`src/rtl/gpio_irq_ctrl.sv`:
```
// GPIO input-event controller: sync, debounce, edge detect, pending
// latch and a single level interrupt, behind a small register slave.
`timescale 1ns/1ps
module gpio_irq_ctrl #(
   parameter int WIDTH         = 20,
   parameter int DEBOUNCE_TICK = 1000
) (
   input  logic             clk,
   input  logic             reset,
   input  logic             read,
   input  logic             write,
   input  logic [31:0]      address,
   input  logic [31:0]      write_data,
   output logic [31:0]      read_data,
   output logic             response,
   input  logic [WIDTH-1:0] gpio_in,
   output logic             irq
);

   localparam int CW = (DEBOUNCE_TICK > 1) ? $clog2(DEBOUNCE_TICK) : 1;
   localparam logic [CW-1:0] TICK_LAST = CW'(DEBOUNCE_TICK - 1);

   typedef enum logic [1:0] {
      REG_RISE_EN = 2'b00,
      REG_FALL_EN = 2'b01,
      REG_PENDING = 2'b10,
      REG_LEVEL   = 2'b11
   } reg_sel_t;

   logic [WIDTH-1:0] sync1;
   logic [WIDTH-1:0] sync2;
   logic [WIDTH-1:0] sample_prev;
   logic [WIDTH-1:0] filtered;
   logic [WIDTH-1:0] filtered_d;
   logic [WIDTH-1:0] rise_en;
   logic [WIDTH-1:0] fall_en;
   logic [WIDTH-1:0] pending;
   logic [CW-1:0]    tick_cnt;
   logic             tick;

   logic [WIDTH-1:0] rise;
   logic [WIDTH-1:0] fall;
   logic [WIDTH-1:0] event_hit;
   logic [WIDTH-1:0] w1c_mask;
   logic [WIDTH-1:0] wdata;
   logic [WIDTH-1:0] rd_mux;
   logic             wr_rise;
   logic             wr_fall;
   logic             wr_pend;
   reg_sel_t         sel;
   logic             unused_bits;

   assign sel   = reg_sel_t'(address[3:2]);
   assign wdata = write_data[WIDTH-1:0];

   assign wr_rise = write & (sel == REG_RISE_EN);
   assign wr_fall = write & (sel == REG_FALL_EN);
   assign wr_pend = write & (sel == REG_PENDING);

   assign tick = (tick_cnt == TICK_LAST);

   assign rise      = filtered & ~filtered_d;
   assign fall      = ~filtered & filtered_d;
   assign event_hit = (rise & rise_en) | (fall & fall_en);
   assign w1c_mask  = wr_pend ? wdata : '0;

   assign response    = read | write;
   assign unused_bits = ^{address[31:4], address[1:0], write_data};

   always_ff @(posedge clk or posedge reset) begin
      if (reset) begin
         sync1 <= '0;
         sync2 <= '0;
      end else begin
         sync1 <= gpio_in;
         sync2 <= sync1;
      end
   end

   always_ff @(posedge clk or posedge reset) begin
      if (reset) begin
         tick_cnt <= '0;
      end else if (tick) begin
         tick_cnt <= '0;
      end else begin
         tick_cnt <= tick_cnt + 1'b1;
      end
   end

   // A pin only moves filtered after two consecutive tick samples agree.
   always_ff @(posedge clk or posedge reset) begin
      if (reset) begin
         sample_prev <= '0;
         filtered    <= '0;
      end else if (tick) begin
         sample_prev <= sync2;
         filtered    <= (sync2 & ~(sync2 ^ sample_prev))
                      | (filtered & (sync2 ^ sample_prev));
      end
   end

   always_ff @(posedge clk or posedge reset) begin
      if (reset) begin
         filtered_d <= '0;
      end else begin
         filtered_d <= filtered;
      end
   end

   always_ff @(posedge clk or posedge reset) begin
      if (reset) begin
         rise_en <= '0;
         fall_en <= '0;
      end else begin
         if (wr_rise) rise_en <= wdata;
         if (wr_fall) fall_en <= wdata;
      end
   end

   // A fresh event beats a same-cycle clear.
   always_ff @(posedge clk or posedge reset) begin
      if (reset) begin
         pending <= '0;
         irq     <= 1'b0;
      end else begin
         pending <= event_hit | (pending & ~w1c_mask);
         irq     <= |pending;
      end
   end

   always_comb begin
      rd_mux = '0;
      unique case (sel)
         REG_RISE_EN: rd_mux = rise_en;
         REG_FALL_EN: rd_mux = fall_en;
         REG_PENDING: rd_mux = pending;
         REG_LEVEL:   rd_mux = filtered;
         default:     rd_mux = '0;
      endcase
   end

   always_comb begin
      read_data = '0;
      if (read) read_data[WIDTH-1:0] = rd_mux;
   end

endmodule

```
`config.mk`:
```
export PLATFORM = ihp-sg13g2
export DESIGN_NAME = gpio_irq_ctrl
export DESIGN_NICKNAME = d
export VERILOG_FILES = /design/src/rtl/gpio_irq_ctrl.sv
export SDC_FILE = /design/constraint.sdc
export NUM_CORES = 1
export LEC_CHECK = 0
export BUFFER_PORTS_ARGS = -buffer_cell sg13g2_buf_2
export CAP_MARGIN = 20
export CELL_PAD_IN_SITES_DETAIL_PLACEMENT = 1
export CELL_PAD_IN_SITES_GLOBAL_PLACEMENT = 1
export CORE_MARGIN = 25
export CORE_UTILIZATION = 50
export CTS_BUF_LIST = sg13g2_buf_16
export DETAILED_ROUTE_END_ITERATION = 7
export GPL_TIMING_DRIVEN = 0
export PLACE_DENSITY = 0.84
export RECOVER_POWER = 100
export SYNTH_ARGS = -nofsm -noshare
export SYNTH_HDL_FRONTEND = slang
export SYNTH_SLANG_ARGS = --single-unit
export TNS_END_PERCENT = 5
```
`constraint.sdc`:
```
create_clock -name clk -period 9.9 [get_ports clk]
set_input_delay 0.99 -clock clk [delete_from_list [all_inputs] [get_ports clk]]
set_output_delay 0.99 -clock clk [all_outputs]
set_load 0.01 [all_outputs]
```
==> results of run 1 <==
Yosys cell counts (all sizes together):
master | number | area share (%)
xor2 | 1 | 0.11
tielo | 1 | 0.056
or2 | 1 | 0.070
nor2 | 5 | 0.28
mux2 | 20 | 2.8
nor3 | 2 | 0.14
nand4 | 4 | 0.34
a21oi | 34 | 2.4
a21o | 2 | 0.20
buf | 43 | 3.1
inv | 48 | 2.0
nand3 | 25 | 1.8
a22oi | 4 | 0.34
nand2 | 45 | 2.5
nor4 | 9 | 0.76
xnor2 | 4 | 0.45
or4 | 1 | 0.11
and3 | 1 | 0.099
dfrbpq | 171 | 65
and4 | 1 | 0.11
nand3b | 38 | 3.7
nand2b | 2 | 0.14
and2 | 21 | 1.5
o21ai | 84 | 5.9
mux4 | 20 | 5.9
critical path, stage by stage:
cell	delay, ns
buf_1	0.10
buf_1	0.20
buf_1	0.39
mux4_1	0.33
and2_1	0.12
buf_1	0.11
per-layer routing:
layer / track usage (%) / vias up / share of wire, %
Metal3: 12.65 / 129 / 41
Metal1: - / 2557 / -
Metal2: 23.97 / 2695 / 56
Metal5: 0 / - / 0
Metal4: 0.2160 / 0 / 3.6
where the power goes:
part / switching [mW] / internal [mW]
Clock: 0.278 / 0.720
Combinational: 0.0444 / 0.0399
Sequential: 0.0201 / 0.979
Total: 0.342 / 1.74
stage by stage:
step / setup slack (ns) / power [mW] / util (%) / std cells / hold slack, ns
after floorplan: 5.796 / 1.057 / - / 598 / 0.1836
after global placement: 4.818 / 1.087 / 53.37 / 663 / 0.1847
after detailed placement: 6.754 / 1.086 / 54.83 / 714 / 0.1848
after CTS: 6.743 / 2.085 / 63.83 / 774 / 0.1878
final: 6.667 / 2.082 / 63.33 / 774 / 0.1890
after global routing: 6.605 / 2.128 / 63.33 / 774 / 0.1907
flip-flops by register name, indices dropped and copies added (netlist names):
signal,flops
fall_en,20
filtered,20
filtered_d,20
irq,1
pending,20
rise_en,20
sample_prev,20
sync1,20
sync2,20
tick_cnt,10
worst paths after layout:
path	startpoint	endpoint	slack, ns	cells past startpoint
worst min register to register	sync1[13]	sync2[13]	0.19	0
worst max-delay path	address[2]	read_data[8]	6.67	6
worst max register to register	tick_cnt[6]	filtered[8]	8.12	7
worst min-delay path	sync1[13]	sync2[13]	0.19	0
min in group asynchronous	reset	sample_prev[12]	1.24	4
max in group asynchronous	reset	sync2[19]	7.99	7
cell usage in the layout, fill, tap and decap left out:
master / count
or4_1: 1
or2_1: 1
nor3_1: 2
inv_1: 59
xor2_1: 1
tielo: 12
nor4_1: 9
a21oi_1: 34
a22oi_1: 4
dfrbpq_1: 171
buf_1: 114
mux2_1: 20
buf_16: 49
nand3_1: 25
nand3b_1: 38
and2_1: 21
and3_1: 1
and4_1: 1
mux4_1: 20
nor2_1: 5
o21ai_1: 84
a21o_1: 2
nand2b_1: 2
buf_2: 45
nand2_1: 45
xnor2_1: 4
nand4_1: 4
cells by family (layout without fill, tap and decap cells):
group                  count (synthesis)  count (layout)  synth area share (%)
AO/OA/AOI/OAI                        124             124                 8.849
XOR/XNOR                               5               5                0.5637
buffers and inverters                 91             267                 5.144
flip-flops                           171             171                 65.07
multiplexers                          40              40                 8.737
other                                  1              12               0.05637
AND/OR/NAND/NOR                      155             155                 11.58
layout make-up:
| type | count | area [µm²] |
|---|---|---|
| Clock inverter | 11 | 59.88 |
| Timing Repair Buffer | 116 | 923.5 |
| Inverter | 48 | 261.3 |
| Fill cell | 1419 | 9304 |
| Sequential cell | 171 | 8377 |
| Clock buffer | 49 | 2223 |
| Multi-Input combinational cell | 324 | 3828 |
| Buffer | 43 | 312.1 |
| Tie cell | 12 | 87.09 |
==> impl_metrics.tcl, run 1 <==
set metrics [dict create \
    status "finished with violations" \
    violations "max-fanout violations" \
    die_h_um 210.5 \
    insertion_delay_ns 0.29 \
    slew_viol_final 0 \
    drv_fanout 1 \
    cap_violations 0 \
    port_buffers 65 \
    max-clock-path-buffers 3 \
    gp_congestion 0.5218 \
    grt_overflow 0 \
    ir_worst_vdd_mv 1.865 \
    drc_errors 0 \
    viasPerCell 6.952 \
    fin_crit_ns 3.233 \
    drt_iter0_markers 252 \
    ys_seq_area_share_pct 65.07 \
    ctsHoldBuffers 0 \
    period_share_pct 32.66 \
    routed-wl-metal3_mm 11.94 \
    dp_hpwl_mm 18.59 \
    cts_buffers 49 \
    ys_types 28 \
    die-area_um2 44300 \
    worstPathRequired_ns 8.91 \
    antenna_found_initial 0 \
    post_cts.repair.setup_buffers 0 \
    crit_path_start_kind "primary input" \
    arrival_ns 2.24 \
    drt-wirelength-per-cell_um 38.00 \
    finalSetupTns_ns 0 \
    placed_cell_area_um2 13910 \
    vias 5381 \
    grt_max_degree 17 \
    io_pins 122 \
    p_leak_nw 637.2 \
    slew_headroom_pct 82.01 \
    coreArea_um2 25380 \
    drt-pass1-iter-count 4 \
    skew_ns 0.007978 \
    synth-warning-count 1 \
    row_count 42 \
    cts_sinks 171 \
    cts_tree "done" \
    layout.nets 853 \
    areaGrowthSynthToFinish_pct 24.83 \
    cts_resized 0 \
    p_per_area_nw_per_um2 129.5 \
    worstHoldPathType "reg2reg" \
    tightest_slew_ns 0.4510 \
    fin_area_um2 16070 \
    synth_seq_cells 171 \
    max_freq_ghz 0.3093 \
    layout-drive-gt1-share_pct 12.14 \
    route.metal4.wl_mm 1.053 \
    cp_max_fo 8 \
    syn_area_um2 12870 \
    grt_pass1_wl_mm 44.87 \
    rsz0062_at_grt "no" \
    htreeDepth 5 \
    critical_path.endpoint_type "output pin" \
    taps 0 \
    synth.avg_cell_area_um2 21.93 \
    diodes 0 \
    postSynthCellCount 587 \
    die_x_um 210.5 \
    cts_root_buffer "buf_16" \
    wirelength_mm 29.41 \
    wl_metal2_mm 16.42 \
    setup_viol 0 \
    grt_usage_pct 8.893 \
    hold_violations 0 \
    ant_nets 0 \
    clk_pin_slew_ns 0.02 \
    start_util_pct 50.74 \
    path_class "in2out" \
    grt_pass1_vias 5781 \
]
Power figures use the tool's default switching activity.
==> inputs of run 2 (changes only) <==
- ABC_AREA: default -> 1
- CORE_UTILIZATION: 50 -> 41
- PLACE_DENSITY: 0.84 -> 0.75
- clock period: 9.9 -> 2.8 ns (I/O delays scaled with it)
==> run 2 against run 1 <==
  * The run still ends with max-fanout violations unresolved
  * Synthesized cell count increased by 9.2%
  * Global-route usage decreased by 1.4 points
  * Worst setup slack lost 5.6 ns
  * Highest routed layer unchanged
==> impl_metrics.tcl, run 2 <==
set metrics [dict create \
    status "finished with violations" \
    violations "max-fanout violations" \
    grt_pass1_vias 5867 \
    ir_worst_vdd_mv 8.445 \
    drt-wirelength-per-cell_um 34.11 \
    clk_pin_slew_ns 0.02 \
    coreArea_um2 29560 \
    io_pins 122 \
    viasPerCell 6.582 \
    crit_buf_inv 5 \
    start_util_pct 42.12 \
    critPathMostFrequentCell "buf_1" \
    arrival_ns 1.85 \
    row_count 45 \
    skew_ns 0.004316 \
    yosysMostFrequentCell "dfrbpq_1" \
    ys_seq_area_share_pct 67.29 \
    insertion_delay_ns 0.29 \
    worstPathRequired_ns 2.95 \
    slew_viol_final 0 \
    yosys.area_share.simple_pct 9.984 \
    fin_crit_ns 1.700 \
    wirelength_mm 28.49 \
    p_leak_nw 907.2 \
    yosysTopAreaCell "dfrbpq_1" \
    seqPwrFrac_pct 48.4 \
    worstHoldPathType "in2reg" \
    syn_area_um2 12450 \
    critPathTopFamily "buffers and inverters" \
    path_class "reg2reg" \
    die_x_um 224.3 \
    cts_sinks 171 \
    synthFlopType "dfrbpq_1" \
    synthXorXnorAreaFrac_pct 0.4664 \
    max_freq_ghz 0.5882 \
    synth_comb_area_leader "compound AO/OA/AOI/OAI gates" \
    gp_congestion 0.4836 \
    grt_overflow 0 \
    drt_iter0_markers 299 \
    crit_path_start_kind "flip-flop" \
    p_sw_share_pct 15.88 \
    finalSetupTns_ns 0 \
    slew_headroom_pct 88.37 \
    vias 5496 \
    ys_types 28 \
    antenna_found_initial 0 \
    die_h_um 224.3 \
    layout_commonest_cell "dfrbpq_1" \
    max-clock-path-buffers 3 \
    power.share.clock_pct 48.3 \
    period_share_pct 60.71 \
    drv_fanout 1 \
    pwr-share-comb_pct 3.2 \
    synth_seq_cells 171 \
    regArea_um2 8377 \
    grt_pass1_wl_mm 43.18 \
    ant_nets 0 \
    drt-pass1-iter-count 4 \
    post_cts.repair.setup_buffers 0 \
    postSynthCellCount 641 \
    cts_resized 0 \
    diodes 0 \
    synth_top_area_share_pct 67.29 \
    final_cell_mix "171 x dfrbpq_1, 119 x buf_1, 113 x o21ai_1" \
    ctsHoldBuffers 0 \
    internal-power_mw 6.055 \
    rsz0062_at_grt "no" \
    synthMuxAreaShare_pct 0.5830 \
    synth_common_cells "171 x dfrbpq_1, 113 x o21ai_1, 65 x a21oi_1, 63 x nand2_1, 52 x inv_1" \
    cp_max_fo 8 \
    tightest_slew_ns 0.2915 \
    htreeDepth 5 \
    multi_input_area_um2 3413 \
    hold_violations 0 \
    areaGrowthSynthToFinish_pct 26.22 \
    die-area_um2 50290 \
    path_cells "nand3_1, nor2_1, nand2_1, dlygate4sd2_1, buf_1, inv_1, buf_1, buf_1, nand2_1, o21ai_1" \
    slowest_stage "dlygate4sd2_1" \
    synth-warning-count 1 \
    drc_errors 0 \
    cp_slowest_stage_delay_ns 0.23 \
    cts_buffers 49 \
    p_switching_mw 1.143 \
    grt_max_degree 17 \
    setup_viol 0 \
    layout.nets 914 \
    cap_violations 0 \
    grt_usage_pct 7.482 \
    dp_hpwl_mm 20.35 \
    synth_compound_area_share_pct 16.46 \
    synth.avg_cell_area_um2 19.42 \
    cts_tree "done" \
    finalPower_mw 7.200 \
    taps 0 \
    yosys-top-cells-area "dfrbpq_1 67%, o21ai_1 8.2%, a21oi_1 4.7%" \
    p_per_area_nw_per_um2 458.2 \
    layout-drive-gt1-share_pct 11.50 \
    critical_path.endpoint_type "flip-flop" \
    n_fill_cell 1832 \
    cts_root_buffer "buf_16" \
    port_buffers 67 \
]
-- run 2: per-layer routing --
layer | part of all wire, % | track usage, % | vias up | wire length (µm)
Metal1 | - | - | 2703 | -
Metal2 | 56 | 19.89 | 2664 | 15930
Metal3 | 41 | 10.87 | 129 | 11580
Metal4 | 3.4 | 0.1456 | 0 | 977
Metal5 | 0 | 0 | - | 0
-- run 2: metrics by stage --
step / std cells / setup slack (ns) / utilization (%) / area, µm² / hold WS (ns)
final: 835 / 1.100 / 53.17 / 15710 / 0.08247
after global routing: 835 / 0.9190 / 53.17 / 15710 / 0.05175
after CTS: 835 / 1.218 / 53.55 / 15830 / 0.05741
after detailed placement: 775 / 1.230 / 45.83 / 13550 / 0.1848
after global placement: 719 / 0.2227 / 44.46 / 13140 / 0.1846
after floorplan: 652 / 0.8327 / - / 12530 / 0.1836
-- run 2: final timing paths --
path | startpoint | endpoint | slack [ns] | cells after the start
min | gpio_in[9] | sync1[9] | 0.08 | 1
min reg2reg | sync1[7] | sync2[7] | 0.19 | 0
min in group asynchronous | reset | sync1[16] | 0.56 | 4
max | tick_cnt[0] | filtered[16] | 1.10 | 10
max reg2reg | tick_cnt[0] | filtered[16] | 1.10 | 10
max in group asynchronous | reset | sample_prev[2] | 1.69 | 6
-- run 2: power groups by stage --
stage | sequential [mW] | combinational, mW | clock, mW
6_report | 3.49 | 0.232 | 3.48
5_1_grt | 3.50 | 0.256 | 3.61
4_1_cts | 3.49 | 0.236 | 3.50
3_5_place_dp | 3.51 | 0.230 | 0
3_3_place_gp | 3.51 | 0.201 | 0
2_1_floorplan | 3.50 | 0.125 | 0
-- run 2: area by class of cell --
type	count	share of cell area [%]
sequential	171	53.31
multi-input combinational	376	21.72
clock buffer	49	14.14
timing repair buffer	123	6.166
inverter	54	1.882
buffer	39	1.847
tie	12	0.5542
clock inverter	11	0.3810
-- run 2: kinds of logic after synthesis --
family	Yosys count
compound gates	218
xor+xnor	4
buf+inv	93
flops	171
mux	4
other cells	1
simple gates	150
==> inputs of run 3 (changes only) <==
- clock period: 2.8 -> 1.5 ns (I/O delays scaled with it)
==> run 3 against run 2 <==
  * The run still ends with max-fanout violations unresolved
  * Utilization up 1.3 points
  * Wire length down 1.3%
  * Sequential cell count unchanged
  * Hold slack worse by 0.0010 ns
  * Critical path type is now in2out
  * Highest routed layer is now Metal5
==> impl_metrics.tcl, run 3 (synthesis results as in run 2) <==
set metrics [dict create \
    cts_tree "done" \
    wl_metal2_mm 15.38 \
    dpl.cell_count 776 \
    slew_viol_final 0 \
    arrival_ns 1.25 \
    drt-wirelength-per-cell_um 32.85 \
    path_class "in2out" \
    final_cell_mix "171 x dfrbpq_1, 113 x o21ai_1, 111 x buf_1" \
    cp_max_fo 8 \
    wirelength_mm 28.12 \
    worstHoldPathType "in2reg" \
    max-clock-path-buffers 3 \
    row_count 45 \
    taps 0 \
    diodes 0 \
    violations "max-fanout violations" \
    skew_ns 0.009592 \
    viasPerCell 6.494 \
    die_x_um 224.3 \
    final_cells 856 \
    setup_viol 0 \
    dp_hpwl_mm 20.21 \
    worstPathRequired_ns 1.35 \
    p_per_area_nw_per_um2 837.3 \
    slowest_stage "buf_1" \
    gp_congestion 0.4938 \
    fin_crit_ns 1.397 \
    drt-pass1-iter-count 4 \
    grt_overflow 0 \
    n_fill_cell 1821 \
    p_leak_nw 888.3 \
    cp_slowest_stage_delay_ns 0.24 \
    cts_root_buffer "buf_16" \
    ant_nets 0 \
    grt_usage_pct 7.486 \
    grt_max_degree 17 \
    drc_errors 0 \
    layout_commonest_cell "dfrbpq_1" \
    vias 5559 \
    crit_path_start_kind "primary input" \
    drv_fanout 1 \
    grt_pass1_vias 5941 \
    die-area_um2 50290 \
    layout-drive-gt1-share_pct 12.38 \
    cts_sinks 171 \
    holdWs_ns 0.08145 \
    fin_area_um2 16100 \
    layout.nets 935 \
    post_cts.repair.setup_buffers 0 \
    drt_iter0_markers 348 \
    clk_pin_slew_ns 0.02 \
    status "finished with violations" \
    critical_path.endpoint_type "output pin" \
    antenna_found_initial 0 \
    tightest_slew_ns 0.3259 \
    start_util_pct 42.12 \
    io_pins 122 \
    grt_pass1_wl_mm 43.54 \
    htreeDepth 5 \
    period_share_pct 93.10 \
    rsz0062_at_grt "no" \
    ir_worst_vdd_mv 8.905 \
    placed_cell_area_um2 13560 \
    critPathMostFrequentCell "buf_1" \
    slew_headroom_pct 87.00 \
    routed-wl-metal3_mm 11.82 \
    route.metal4.wl_um 914 \
    finalSetupTns_ns 0 \
    max_freq_ghz 0.7161 \
    cts_buffers 49 \
    insertion_delay_ns 0.29 \
    cap_violations 0 \
    coreArea_um2 29560 \
    die_h_um 224.3 \
    path_cells "buf_1, nor2b_1, buf_1, buf_1, a22oi_1, a21oi_1, buf_2" \
    hold_violations 0 \
    port_buffers 67 \
    areaGrowthSynthToFinish_pct 29.32 \
]
[run 3: cell count changes in the layout (fill, tap and decap cells not counted), sizes merged]
cell and delta:
buf +2, dlygate4sd2 -1, dlygate4sd3 +20
[run 3: final timing paths]
check                      slack, ns          start  depth (start not counted)        endpoint
max                             0.10     address[3]                          7   read_data[19]
min                             0.08  write_data[5]                          3      rise_en[5]
max reg2reg                     0.14    tick_cnt[2]                          9  sample_prev[3]
min reg2reg                     0.19       sync1[4]                          0        sync2[4]
max in group asynchronous       0.70          reset                          5  filtered_d[18]
min in group asynchronous       0.42          reset                          4        sync2[6]
[run 3: through the flow]
| step | utilization, % | worst slack [ns] | power, mW |
|---|---|---|---|
| after global routing | 54.48 | 0.01016 | 13.79 |
| after global placement | 44.47 | -0.006210 | 6.912 |
| after CTS | 54.70 | 0.0009190 | 13.52 |
| after floorplan | - | 0.3942 | 6.750 |
| after detailed placement | 45.87 | 0.04961 | 6.974 |
| final | 54.48 | 0.1035 | 13.48 |
[run 3: final cells by class]
class,count,area (µm²),share of cell area [%]
Buffer,39,330.2,2.051
Clock inverter,11,59.88,0.3719
Timing Repair Buffer,144,1314,8.159
Tie cell,12,87.09,0.5409
Inverter,54,301.2,1.871
Multi-Input combinational cell,376,3409,21.17
Sequential cell,171,8377,52.03
Clock buffer,49,2223,13.80
[run 3: layer usage]
layer,part of all wire (%),vias to the layer above,track usage [%]
Metal5,0.011,-,0
Metal4,3.3,2,0.2398
Metal3,42,133,11.13
Metal2,55,2699,19.49
Metal1,-,2725,-
[run 3: power breakdown]
| group | internal [mW] | switching [mW] | total [mW] |
|---|---|---|---|
| logic | 0.176 | 0.284 | 0.461 |
| registers | 6.41 | 0.105 | 6.51 |
| clock network | 4.75 | 1.76 | 6.51 |
[run 3: timing repair]
action | CTS | global route
hold buffers | 20 | 0
setup endpoints to repair | 0 | 32
endpoints found under the hold margin | 20 | 0
gates resized for setup | 0 | 4
[run 3: worst max-delay path, delay by kind of cell]
kind,cells,cell delay (ns)
AND/OR/NAND/NOR,1,0.17
AO/OA/AOI/OAI,2,0.28
buffers and inverters,4,0.64
